`src/rtl/mfda_seq_pkg.sv`:
```
// Shared encodings for the mix stage sequencer: visible phase codes, FSM states
// and the stage-index width helper.
package mfda_seq_pkg;

    typedef enum logic [1:0] {
        PH_IDLE = 2'd0,
        PH_FILL = 2'd1,
        PH_MIX  = 2'd2,
        PH_XFER = 2'd3
    } phase_t;

    typedef enum logic [2:0] {
        ST_IDLE,
        ST_FILL,
        ST_MIX,
        ST_XFER,
        ST_GAP,
        ST_FIN
    } state_t;

    function automatic int stage_w(input int n);
        return (n > 1) ? $clog2(n) : 1;
    endfunction

    function automatic state_t phase_state(input phase_t p);
        case (p)
            PH_FILL: return ST_FILL;
            PH_MIX:  return ST_MIX;
            PH_XFER: return ST_XFER;
            default: return ST_IDLE;
        endcase
    endfunction

endpackage

```
`src/rtl/mix_stage_sequencer_if.sv`:
```
// Host control / valve-driver bundle of the mix stage sequencer.
// Optional STAGE_PAUSE_EN adds the pause input.
interface mix_stage_sequencer_if
    import mfda_seq_pkg::*;
#(
    parameter int NUM_STAGES = 7,
    parameter int CNT_W      = 16
);
    localparam int SW = stage_w(NUM_STAGES);

    logic                  start;
    logic                  abort;
`ifdef STAGE_PAUSE_EN
    logic                  pause;
`endif
    logic                  cfg_we;
    logic [SW-1:0]         cfg_stage;
    logic [CNT_W-1:0]      cfg_fill;
    logic [CNT_W-1:0]      cfg_mix;
    logic [CNT_W-1:0]      cfg_xfer;
    logic                  busy;
    logic                  done;
    logic                  aborted;
    logic                  cfg_err;
    logic [SW-1:0]         cur_stage;
    logic [1:0]            phase;
    logic [NUM_STAGES-1:0] inlet_valve;
    logic [NUM_STAGES-1:0] mix_pump;
    logic [NUM_STAGES-1:0] outlet_valve;

    modport master (
        output start, abort,
`ifdef STAGE_PAUSE_EN
        output pause,
`endif
        output cfg_we, cfg_stage, cfg_fill, cfg_mix, cfg_xfer,
        input  busy, done, aborted, cfg_err, cur_stage, phase,
        input  inlet_valve, mix_pump, outlet_valve
    );

    modport slave (
        input  start, abort,
`ifdef STAGE_PAUSE_EN
        input  pause,
`endif
        input  cfg_we, cfg_stage, cfg_fill, cfg_mix, cfg_xfer,
        output busy, done, aborted, cfg_err, cur_stage, phase,
        output inlet_valve, mix_pump, outlet_valve
    );

endinterface

```
`src/rtl/mix_stage_sequencer_phase_timer.sv`:
```
// Down-counter timing one phase: loads N-1, freezes on hold, flags expiry at zero.
module phase_timer #(
    parameter int CNT_W = 16
) (
    input  logic             clk,
    input  logic             rst_n,
    input  logic             load,
    input  logic [CNT_W-1:0] load_val,
    input  logic             hold,
    output logic             expired
);
    logic [CNT_W-1:0] value;

    always_ff @(posedge clk or negedge rst_n) begin
        if (!rst_n) begin
            value <= '0;
        end else if (load) begin
            value <= load_val;
        end else if (!hold && value != '0) begin
            value <= value - CNT_W'(1);
        end
    end

    assign expired = (value == '0);

endmodule

```
`src/rtl/mix_stage_sequencer.sv`:
```
// Fill/mix/transfer sequencer for a row-staged mixer network.
// Optional STAGE_PAUSE_EN freezes the running phase and drops the pump while pause is high.
module mix_stage_sequencer
    import mfda_seq_pkg::*;
#(
    parameter int NUM_STAGES = 7,
    parameter int CNT_W      = 16,
    parameter int FILL_DEF   = 16,
    parameter int MIX_DEF    = 64,
    parameter int XFER_DEF   = 16
) (
    input  logic clk,
    input  logic rst_n,
    mix_stage_sequencer_if.slave bus
);
    localparam int SW = stage_w(NUM_STAGES);

    logic [CNT_W-1:0]      dur_q [NUM_STAGES][3];
    state_t                state_q, state_n;
    logic [SW-1:0]         stage_q, stage_n;
    phase_t                ph_q, ph_n;
    logic                  busy_q, done_q, aborted_q, cfg_err_q;
    logic [1:0]            phase_q;
    logic [NUM_STAGES-1:0] inlet_q, mix_q, outlet_q, stage_oh;

    logic                  nxt_found;
    logic [SW-1:0]         nxt_stage;
    phase_t                nxt_ph;
    logic [CNT_W-1:0]      nxt_len;
    int                    from_lin;
    logic [1:0]            ph_idx;
    logic                  tmr_load, tmr_expired, paused, adv, abort_acc, cfg_bad;
    logic [CNT_W-1:0]      tmr_val;

    assign abort_acc = bus.abort && (state_q != ST_IDLE);
    assign cfg_bad   = busy_q || (int'(bus.cfg_stage) >= NUM_STAGES);
    assign ph_idx    = ph_q - 2'd1;
    assign stage_oh  = NUM_STAGES'(1) << stage_n;

`ifdef STAGE_PAUSE_EN
    assign paused       = bus.pause;
    assign bus.mix_pump = mix_q & {NUM_STAGES{~bus.pause}};
`else
    assign paused       = 1'b0;
    assign bus.mix_pump = mix_q;
`endif
    assign adv = tmr_expired & ~paused;

    phase_timer #(.CNT_W(CNT_W)) u_timer (
        .clk      (clk),
        .rst_n    (rst_n),
        .load     (tmr_load),
        .load_val (tmr_val),
        .hold     (paused),
        .expired  (tmr_expired)
    );

    // Phases are ordered stage*3+phase; the next one to run is the first non-zero duration after the current position.
    assign from_lin = (state_q == ST_IDLE) ? -1 : int'(stage_q) * 3 + int'(ph_q) - 1;

    always_comb begin
        // NOTE: every signal assigned here gets a default first; a path that skips an assignment would infer a latch.
        nxt_found = 1'b0;
        nxt_stage = '0;
        nxt_ph    = PH_FILL;
        nxt_len   = '0;
        for (int s = 0; s < NUM_STAGES; s++) begin
            for (int p = 0; p < 3; p++) begin
                if (!nxt_found && (s * 3 + p) > from_lin && dur_q[s][p] != '0) begin
                    nxt_found = 1'b1;
                    nxt_stage = SW'(s);
                    nxt_ph    = phase_t'(2'(p + 1));
                    nxt_len   = dur_q[s][p] - CNT_W'(1);
                end
            end
        end
    end

    always_comb begin
        state_n  = state_q;
        stage_n  = stage_q;
        ph_n     = ph_q;
        tmr_load = 1'b0;
        tmr_val  = '0;
        case (state_q)
            ST_IDLE: begin
                if (bus.start) begin
                    if (nxt_found) begin
                        state_n  = phase_state(nxt_ph);
                        stage_n  = nxt_stage;
                        ph_n     = nxt_ph;
                        tmr_load = 1'b1;
                        tmr_val  = nxt_len;
                    end else begin
                        state_n = ST_FIN;
                    end
                end
            end
            ST_FILL, ST_MIX, ST_XFER: begin
                if (adv) begin
                    if (!nxt_found) begin
                        state_n = ST_FIN;
                    end else if (nxt_stage == stage_q) begin
                        state_n  = phase_state(nxt_ph);
                        ph_n     = nxt_ph;
                        tmr_load = 1'b1;
                        tmr_val  = nxt_len;
                    end else begin
                        // Crossing into another stage always costs one dead cycle so valves never overlap.
                        state_n = ST_GAP;
                        stage_n = nxt_stage;
                        ph_n    = nxt_ph;
                    end
                end
            end
            ST_GAP: begin
                state_n  = phase_state(ph_q);
                tmr_load = 1'b1;
                tmr_val  = dur_q[stage_q][ph_idx] - CNT_W'(1);
            end
            default: state_n = ST_IDLE;
        endcase
        if (abort_acc) begin
            state_n  = ST_IDLE;
            tmr_load = 1'b0;
        end
        if (state_n == ST_IDLE) begin
            stage_n = '0;
            ph_n    = PH_IDLE;
        end
    end

    // NOTE: sequential state uses non-blocking assignments so every register samples pre-edge values.
    always_ff @(posedge clk or negedge rst_n) begin
        if (!rst_n) begin
            state_q   <= ST_IDLE;
            stage_q   <= '0;
            ph_q      <= PH_IDLE;
            busy_q    <= 1'b0;
            done_q    <= 1'b0;
            aborted_q <= 1'b0;
            cfg_err_q <= 1'b0;
            phase_q   <= 2'd0;
            inlet_q   <= '0;
            mix_q     <= '0;
            outlet_q  <= '0;
        end else begin
            state_q   <= state_n;
            stage_q   <= stage_n;
            ph_q      <= ph_n;
            busy_q    <= (state_n != ST_IDLE);
            done_q    <= (state_n == ST_FIN);
            aborted_q <= abort_acc;
            cfg_err_q <= bus.cfg_we && cfg_bad;
            phase_q   <= (state_n == ST_FILL || state_n == ST_MIX || state_n == ST_XFER) ? ph_n : PH_IDLE;
            inlet_q   <= (state_n == ST_FILL) ? stage_oh : '0;
            mix_q     <= (state_n == ST_MIX)  ? stage_oh : '0;
            outlet_q  <= (state_n == ST_XFER) ? stage_oh : '0;
        end
    end

    always_ff @(posedge clk or negedge rst_n) begin
        if (!rst_n) begin
            // NOTE: the duration table is reset because its defaults are part of the block's behaviour.
            for (int s = 0; s < NUM_STAGES; s++) begin
                dur_q[s][0] <= CNT_W'(FILL_DEF);
                dur_q[s][1] <= CNT_W'(MIX_DEF);
                dur_q[s][2] <= CNT_W'(XFER_DEF);
            end
        end else if (bus.cfg_we && !cfg_bad) begin
            dur_q[bus.cfg_stage][0] <= bus.cfg_fill;
            dur_q[bus.cfg_stage][1] <= bus.cfg_mix;
            dur_q[bus.cfg_stage][2] <= bus.cfg_xfer;
        end
    end

    assign bus.busy         = busy_q;
    assign bus.done         = done_q;
    assign bus.aborted      = aborted_q;
    assign bus.cfg_err      = cfg_err_q;
    assign bus.cur_stage    = stage_q;
    assign bus.phase        = phase_q;
    assign bus.inlet_valve  = inlet_q;
    assign bus.outlet_valve = outlet_q;

endmodule

```
`src/flat_wrapper.sv`:
```
// flat-port wrapper written by rule: the top's interface ports become plain ports
module mix_stage_sequencer_flat import mfda_seq_pkg::*;
#(
    parameter int NUM_STAGES = 7,
    parameter int CNT_W      = 16,
    parameter int FILL_DEF   = 16,
    parameter int MIX_DEF    = 64,
    parameter int XFER_DEF   = 16
)
  (clk, rst_n, bus_start, bus_abort, bus_cfg_we, bus_cfg_stage, bus_cfg_fill, bus_cfg_mix, bus_cfg_xfer, bus_busy, bus_done, bus_aborted, bus_cfg_err, bus_cur_stage, bus_phase, bus_inlet_valve, bus_mix_pump, bus_outlet_valve);
  mix_stage_sequencer_if #(.NUM_STAGES(NUM_STAGES), .CNT_W(CNT_W)) bus_i ();
  input  logic clk;
  input  logic rst_n;
  input wire logic [$bits(bus_i.start)-1:0] bus_start;
  input wire logic [$bits(bus_i.abort)-1:0] bus_abort;
  input wire logic [$bits(bus_i.cfg_we)-1:0] bus_cfg_we;
  input wire logic [$bits(bus_i.cfg_stage)-1:0] bus_cfg_stage;
  input wire logic [$bits(bus_i.cfg_fill)-1:0] bus_cfg_fill;
  input wire logic [$bits(bus_i.cfg_mix)-1:0] bus_cfg_mix;
  input wire logic [$bits(bus_i.cfg_xfer)-1:0] bus_cfg_xfer;
  output wire logic [$bits(bus_i.busy)-1:0] bus_busy;
  output wire logic [$bits(bus_i.done)-1:0] bus_done;
  output wire logic [$bits(bus_i.aborted)-1:0] bus_aborted;
  output wire logic [$bits(bus_i.cfg_err)-1:0] bus_cfg_err;
  output wire logic [$bits(bus_i.cur_stage)-1:0] bus_cur_stage;
  output wire logic [$bits(bus_i.phase)-1:0] bus_phase;
  output wire logic [$bits(bus_i.inlet_valve)-1:0] bus_inlet_valve;
  output wire logic [$bits(bus_i.mix_pump)-1:0] bus_mix_pump;
  output wire logic [$bits(bus_i.outlet_valve)-1:0] bus_outlet_valve;
  assign bus_i.start = bus_start;
  assign bus_i.abort = bus_abort;
  assign bus_i.cfg_we = bus_cfg_we;
  assign bus_i.cfg_stage = bus_cfg_stage;
  assign bus_i.cfg_fill = bus_cfg_fill;
  assign bus_i.cfg_mix = bus_cfg_mix;
  assign bus_i.cfg_xfer = bus_cfg_xfer;
  assign bus_busy = bus_i.busy;
  assign bus_done = bus_i.done;
  assign bus_aborted = bus_i.aborted;
  assign bus_cfg_err = bus_i.cfg_err;
  assign bus_cur_stage = bus_i.cur_stage;
  assign bus_phase = bus_i.phase;
  assign bus_inlet_valve = bus_i.inlet_valve;
  assign bus_mix_pump = bus_i.mix_pump;
  assign bus_outlet_valve = bus_i.outlet_valve;
  mix_stage_sequencer #(.NUM_STAGES(NUM_STAGES), .CNT_W(CNT_W), .FILL_DEF(FILL_DEF), .MIX_DEF(MIX_DEF), .XFER_DEF(XFER_DEF)) u_core (.clk(clk), .rst_n(rst_n), .bus(bus_i));
endmodule
```
`config.mk`:
```
export PLATFORM = ihp-sg13g2
export DESIGN_NAME = mix_stage_sequencer_flat
export DESIGN_NICKNAME = d
export VERILOG_FILES = /design/src/rtl/mfda_seq_pkg.sv /design/src/rtl/mix_stage_sequencer_if.sv /design/src/rtl/mix_stage_sequencer_phase_timer.sv /design/src/rtl/mix_stage_sequencer.sv /design/src/flat_wrapper.sv
export SDC_FILE = /design/constraint.sdc
export NUM_CORES = 1
export LEC_CHECK = 0
export ABC_AREA = 1
export BUFFER_PORTS_ARGS = -buffer_cell sg13g2_buf_2
export CAP_MARGIN = 30
export CORE_AREA = 18 18 266 368
export DETAILED_ROUTE_END_ITERATION = 10
export DIE_AREA = 0 0 284 386
export GPL_TIMING_DRIVEN = 1
export PLACE_DENSITY = 0.83
export SLEW_MARGIN = 20
export SYNTH_ARGS = -nofsm -noshare
export SYNTH_HDL_FRONTEND = slang
export SYNTH_HIERARCHICAL = 1
export SYNTH_SLANG_ARGS = --single-unit
```
`constraint.sdc`:
```
create_clock -name clk -period 4.95 [get_ports clk]
set_input_delay 0.99 -clock clk [delete_from_list [all_inputs] [get_ports clk]]
set_output_delay 0.99 -clock clk [all_outputs]
set_load 0.005 [all_outputs]
```
==> out/qor.yml, run 1 <==
run_status:
  status: "finished, final reports clean"
power:
  switching_share: 0.314
  ir_drop_v: 0.00538
  power.switching_mw: 4.33
  combPwrFrac: 0.267
  p_leak_nw: 2480
  p_int_mw: 9.45
  clock_power_share: 0.212
  seqPwrFrac: 0.521
  cellPowerDensity_mw_per_mm2: 272
setup_path:
  cp.arrival_ns: 4.82
  crit_required_ns: 5.10
  crit_end: "u_core/bus.outlet_valve[5]"
  rr_endpoint: "u_core/bus.outlet_valve[5]"
  crit_type: "flip-flop to flip-flop"
  rr_startpoint: "u_core/dur_q[304]"
  max_stage_delay_ns: 0.32
  crit_slowest_cell: "nand3_1"
  rr_worst_depth: 37
  ff2ff_setup_slack_ns: 0.28
  crit_start: "u_core/dur_q[304]"
  cpMostUsedCell: "nand3_1"
  crit_fanout: 8
  startpoint_type: "flip-flop"
  cp-end-kind: "flip-flop"
sta:
  slew_headroom: 0.789
  worst_pin_slew_ns: 0.530
  max_freq_mhz: 214
  setup_viol: 0
  period_share: 0.943
  drv_fanout: 0
  slew_violations: 0
  setup_ws_ns: 0.280
  fin_crit_ns: 4.67
  hold_viol_final: 0
  finalClockSkew_ns: 0.00961
die:
  nWellTaps: 0
  core_mm2: 0.0861
  io_pins: 86
  rows: 92
  die_w_um: 284
  start_util: 0.544
  die_area_mm2: 0.110
  die-height_um: 386
place:
  dpl.cell_count: 3862
  io_buffers: 85
  dp_hpwl_mm: 103
  place_area_mm2: 0.0475
  gp_congestion: 0.616
  pre_cts_slack_ns: -0.0486
logic_synthesis:
  synth_cells: 3716
  ys_ff_latch: 387
  yosys_most_used_dff: "dfrbpq_1"
  yosysMostFrequentCell: "nand2_1"
  synth_top_area_share: 0.404
  synth_warnings: 5
  synth-seq-area-share: 0.404
  avgSynthCellArea_um2: 12.6
  synth_area_leaders: "dfrbpq_1 40%, o21ai_1 10%, nand2_1 10%, nor2_1 6.2%, a21oi_1 5.9%"
  yosys.area_share.simple: 0.282
  syn-cell-area_mm2: 0.0469
  synth_comb_area_leader: "simple AND/OR/NAND/NOR gates"
  synth_common_cells: "663 x nand2_1, 537 x o21ai_1, 461 x inv_1"
  synthMuxAreaShare: 0.000774
  synth-compound-area-share: 0.192
  yosysUniqueCellTypes: 39
  yosysTopAreaCell: "dfrbpq_1"
  synth_nets: 3772
  synth_xor_area_frac: 0.00991
final_layout:
  num-fill-cells: 4745
  finalInstanceArea_mm2: 0.0507
  layoutNonFillerInstCount: 3957
  final_nets: 4007
  area_growth_pct: 8.19
  drive_gt1_frac: 0.0799
  diodes: 0
  final_util: 0.589
grt:
  grt_max_degree: 9
  grt_pass1_wl_mm: 184
  grt_pass1_vias: 24543
  gr-usage-all-layers: 0.148
  gr-total-overflow: 0
  antenna_found_initial: 0
clock_network:
  path_clk_slew_ns: 0.03
  cts_root_buf: "buf_16"
  cts_tree: "done"
  clockBufferDepth: 3
  cts_buffers: 58
  clock_latency_ns: 0.29
  cts.sinks: 387
  cts_hold_buf: 0
  h-tree-depth: 3
routing:
  viasPerCell: 6.90
  wl_per_cell_um: 31.9
  firstDrtPassIters: 5
  routed_wl_mm: 126
  ant_nets: 0
  drt_first_iter_violations: 2694
  drc: 0
  vias: 27322
worst_hold_path:
  hold_path.class: "flip-flop to flip-flop"
job:
  cap_violations: 0
==> registers in the layout, indices dropped and copies added (netlist names) <==
signal,flops
u_core/bus.phase,2
u_core/bus.busy,1
u_core/ph_q,2
u_core/bus.mix_pump,7
u_core/bus.cur_stage,3
u_core/dur_q,336
u_core/bus.outlet_valve,7
u_core/state_q,3
u_core/bus.cfg_err,1
u_core/bus.done,1
u_core/u_timer/value,16
u_core/bus.aborted,1
u_core/bus.inlet_valve,7
==> metal layers <==
metal,part of all wire,GRT usage,wire [um],vias to the layer above
Metal1,-,-,-,12903
Metal3,0.42,0.224,53200,2000
Metal5,0.0089,0.00122,1120,-
Metal2,0.43,0.359,54700,12320
Metal4,0.14,0.0228,17400,99
==> cell families (layout without fill, tap and decap cells) <==
kind of cell           count (synthesis)  in the layout
buffers and inverters                736            977
XOR/XNOR                              32             32
flip-flops                           387            387
multiplexers                           2              2
AND/OR/NAND/NOR                     1600           1600
AO/OA/AOI/OAI                        958            958
other                                  1              1
==> worst max-delay path, delay by kind of cell (launching register included) <==
family | cells | cell delay [ns]
flops | 1 | 0.21
buf+inv | 5 | 0.51
compound gates | 3 | 0.29
simple gates | 29 | 3.52
==> stage by stage <==
| step | hold slack [ns] | setup TNS (ns) | total power, mW |
|---|---|---|---|
| after floorplan | 0.265 | 0 | 9.47 |
| after global placement | 0.277 | 0 | 10.5 |
| final | 0.291 | 0 | 13.8 |
| after global routing | 0.301 | -0.0430 | 14.4 |
| after detailed placement | 0.281 | -0.189 | 10.6 |
| after CTS | 0.289 | 0 | 13.6 |
==> repair_timing <==
action / 4_1_cts / 5_1_grt
endpoints found under the setup margin: 10 / 45
resized for setup: 0 / 10
cloned: 0 / 0
setup buffers: 2 / 27
endpoints found under the hold margin: 0 / 0
pin swaps: 1 / 12
==> final cells by class <==
| cell class | count | area [um2] | share of cell area |
|---|---|---|---|
| multi-input cells | 2592 | 22800 | 0.449 |
| flip-flops and latches | 387 | 19000 | 0.374 |
| repair buffers | 426 | 3290 | 0.0648 |
| clock buffers | 66 | 2990 | 0.0590 |
| inverters | 485 | 2700 | 0.0533 |
| tie cells | 1 | 7.26 | 0.000143 |
==> power by group through the flow <==
stage	Combinational [mW]	Clock (mW)	Sequential (mW)
after floorplan	2.83	0	6.64
after global placement	3.39	0	7.13
after detailed placement	3.48	0	7.16
after CTS	3.52	2.90	7.14
after global routing	4.06	3.01	7.29
final	3.68	2.92	7.19
==> how the worst min path moves through the flow <==
stage                                        start                       end  slack [ns]  cells past startpoint
after floorplan           u_core/u_timer/value[15]  u_core/u_timer/value[15]        0.27                      2
after global placement           u_core/dur_q[299]         u_core/dur_q[299]        0.28                      2
after detailed placement           u_core/dur_q[6]           u_core/dur_q[6]        0.28                      2
after CTS                          u_core/dur_q[6]           u_core/dur_q[6]        0.29                      2
after global routing               u_core/dur_q[6]           u_core/dur_q[6]        0.30                      2
final                              u_core/dur_q[6]           u_core/dur_q[6]        0.29                      2
==> cells in the final DEF, fill, tap and decap left out, types with 55 or more instances in the layout <==
| master | instances |
|---|---|
| a22oi_1 | 78 |
| buf_16 | 66 |
| nand2b_1 | 64 |
| a21oi_1 | 304 |
| inv_1 | 460 |
| dfrbpq_1 | 387 |
| nand2_1 | 663 |
| nor2_2 | 55 |
| nand3_1 | 125 |
| nor2_1 | 398 |
| buf_1 | 328 |
| buf_2 | 95 |
| nor2b_1 | 57 |
| o21ai_1 | 537 |
(Power assumes the default switching activity.)
==> run 2: changes to the inputs <==
--- a/config.mk
+++ b/config.mk
@@ -7,12 +7,11 @@
 export LEC_CHECK = 0
 export ABC_AREA = 1
 export BUFFER_PORTS_ARGS = -buffer_cell sg13g2_buf_2
-export CAP_MARGIN = 30
-export CORE_AREA = 18 18 266 368
+export CORE_AREA = 20 20 268 370
 export DETAILED_ROUTE_END_ITERATION = 10
-export DIE_AREA = 0 0 284 386
+export DIE_AREA = 0 0 288 390
 export GPL_TIMING_DRIVEN = 1
-export PLACE_DENSITY = 0.83
+export PLACE_DENSITY_LB_ADDON = 0.1
 export SLEW_MARGIN = 20
 export SYNTH_ARGS = -nofsm -noshare
 export SYNTH_HDL_FRONTEND = slang
==> run 2 against run 1 <==
Against the previous run: register-to-register slack better by 0.04 ns; global-route usage is 0.88 points higher; flip-flop and latch count stayed put; largest cell class unchanged; via count is 0.71% higher; non-clock buffer count is 18 higher.
==> out/qor.yml, run 2 (synthesis gave the netlist of run 1 again) <==
run_status:
  status: "finished, final reports clean"
grt:
  gr-usage-all-layers: 0.157  # +0.00877
  grt_pass1_vias: 25547  # +4.1%
  grt_max_degree: 9  # unchanged
  grt_pass1_wl_mm: 199  # +8.1%
  gr-total-overflow: 0  # unchanged
  antenna_found_initial: 0  # unchanged
worst_hold_path:
  hold_path.class: "flip-flop to flip-flop"
final_layout:
  area_growth_pct: 8.63
  multi_input_area_mm2: 0.0228  # +0.16%
  num-fill-cells: 4838  # +2.0%
  regArea_mm2: 0.0190  # unchanged
  finalInstanceArea_mm2: 0.0509  # +0.41%
  layout_commonest_cell: "nand2_1"
  largest_reg_flops: 336  # unchanged
  final_cell_mix: "661 x nand2_1, 537 x o21ai_1, 459 x inv_1"
  drive_gt1_frac: 0.0833  # +0.00341
  final_nets: 4025  # +0.45%
  diodes: 0  # unchanged
  reg_top3: "u_core/dur_q (336), u_core/u_timer/value (16)"
  regMostFlops: "u_core/dur_q"
setup_path:
  cp.arrival_ns: 4.80  # -0.02 ns
  cp-end-kind: "flip-flop"
  critPathTopFamily: "simple AND/OR/NAND/NOR gates"
  startpoint_type: "flip-flop"
  crit_fanout: 8  # unchanged
  crit_required_ns: 5.11  # about the same
  crit_slowest_cell: "nand3_1"
  crit_type: "flip-flop to flip-flop"
  crit_buf_inv: 6  # +1
  max_stage_delay_ns: 0.21  # -0.11 ns
die:
  io_pins: 86  # unchanged
  start_util: 0.550  # +0.00598
  core_mm2: 0.0852  # -1.1%
  die-height_um: 390  # +1.0%
  nWellTaps: 0  # unchanged
  die_area_mm2: 0.112  # +2.5%
  die_w_um: 288  # +1.4%
  rows: 91  # -1.1%
routing:
  wl_per_cell_um: 34.7  # +8.5%
  routed_wl_mm: 138  # +9.0%
  drc: 0  # unchanged
  drt_first_iter_violations: 2589  # -3.9%
  firstDrtPassIters: 8  # +3
  ant_nets: 0  # unchanged
  vias: 27516  # +0.71%
  viasPerCell: 6.92  # +0.25%
sta:
  period_share: 0.936  # -0.00718
  slew_headroom: 0.763  # -0.0259
  drv_fanout: 0  # unchanged
  max_freq_mhz: 216  # +0.77%
  fin_crit_ns: 4.63  # -0.0355 ns
  hold_viol_final: 0  # unchanged
  slew_violations: 0  # unchanged
  finalClockSkew_ns: 0.00886  # -0.000754 ns
  whs_ns: 0.291  # +0.000111 ns
  setup_viol: 0  # unchanged
  worst_pin_slew_ns: 0.595  # +0.0650 ns
clock_network:
  cts.sinks: 387  # unchanged
  path_clk_slew_ns: 0.02  # about the same
  cts_tree: "done"
  clockBufferDepth: 3  # unchanged
  cts_buffers: 58  # unchanged
  h-tree-depth: 3  # unchanged
  cts_root_buf: "buf_16"
  clock_latency_ns: 0.29  # about the same
power:
  cellPowerDensity_mw_per_mm2: 274  # +0.73%
  p_leak_nw: 2370  # -4.3%
  ir_drop_v: 0.00654  # +21%
place:
  gp_congestion: 0.629  # +2.0%
  dp_hpwl_mm: 114  # +11%
  io_buffers: 85  # unchanged
  place_area_mm2: 0.0476  # +0.24%
job:
  cap_violations: 0  # unchanged
==> run 2: cell count changes in the layout (fill, tap and decap cells not counted), moves of 2 or more <==
cell,before,now
buf_1,328,340
buf_4,3,8
nor2_1,398,395
nor2_2,55,58
nand2_1,663,661
nand2_2,25,27
nor3_1,38,36
nor3_2,31,33
==> run 2: final cells by class <==
class,count,share of cell area
repair buffers,444,0.0678
flip-flops and latches,387,0.372
multi-input cells,2592,0.448
clock buffers,66,0.0588
inverters,485,0.0531
tie cells,1,0.000143
==> run 2: per-stage QoR <==
step	utilization	total power, mW	setup TNS [ns]	instances	setup WS, ns
2_1_floorplan	-	9.47	0	3716	1.01
3_3_place_gp	0.558	10.7	0	3875	0.386
3_5_place_dp	0.558	10.8	0	3875	0.173
4_1_cts	0.594	13.8	0	3941	0.166
5_1_grt	0.598	14.5	-0.191	3975	-0.0408
6_report	0.598	13.9	0	3975	0.316
==> run 2: routing by layer <==
metal | GRT usage | wire length (um) | vias to the layer above
Metal1 | - | - | 12909
Metal4 | 0.0220 | 15600 | 95
Metal2 | 0.359 | 58600 | 12773
Metal5 | 0.00305 | 1220 | -
Metal3 | 0.254 | 62300 | 1739
==> run 2: tightest hold or removal path, stage by stage (launching register included) <==
cell and delay [ns]:
dfrbpq_1 0.18, nand2_1 0.04, nand2_1 0.04
==> run 2: power by group <==
group	total, mW	internal [mW]	switching, mW
clock network	2.92	1.93	0.988
logic	3.74	1.38	2.36
registers	7.28	6.14	1.14
total	13.9	9.45	4.49
==> run 2: repair_timing <==
item,4_1_cts,5_1_grt
setup endpoints to repair,0,44
hold buffers,0,0
gates resized for setup,0,18
setup buffers,0,34
==> run 2: final timing paths <==
path                                           from                       end  slack (ns)  cells past startpoint
setup reg to reg                  u_core/dur_q[320]    u_core/bus.mix_pump[0]        0.32                     38
setup / recovery                  u_core/dur_q[320]    u_core/bus.mix_pump[0]        0.32                     38
max in group asynchronous                     rst_n          u_core/dur_q[95]        2.63                      6
hold / removal             u_core/u_timer/value[15]  u_core/u_timer/value[15]        0.29                      2
hold reg to reg            u_core/u_timer/value[15]  u_core/u_timer/value[15]        0.29                      2
min in group asynchronous                     rst_n         u_core/dur_q[262]        1.20                      2
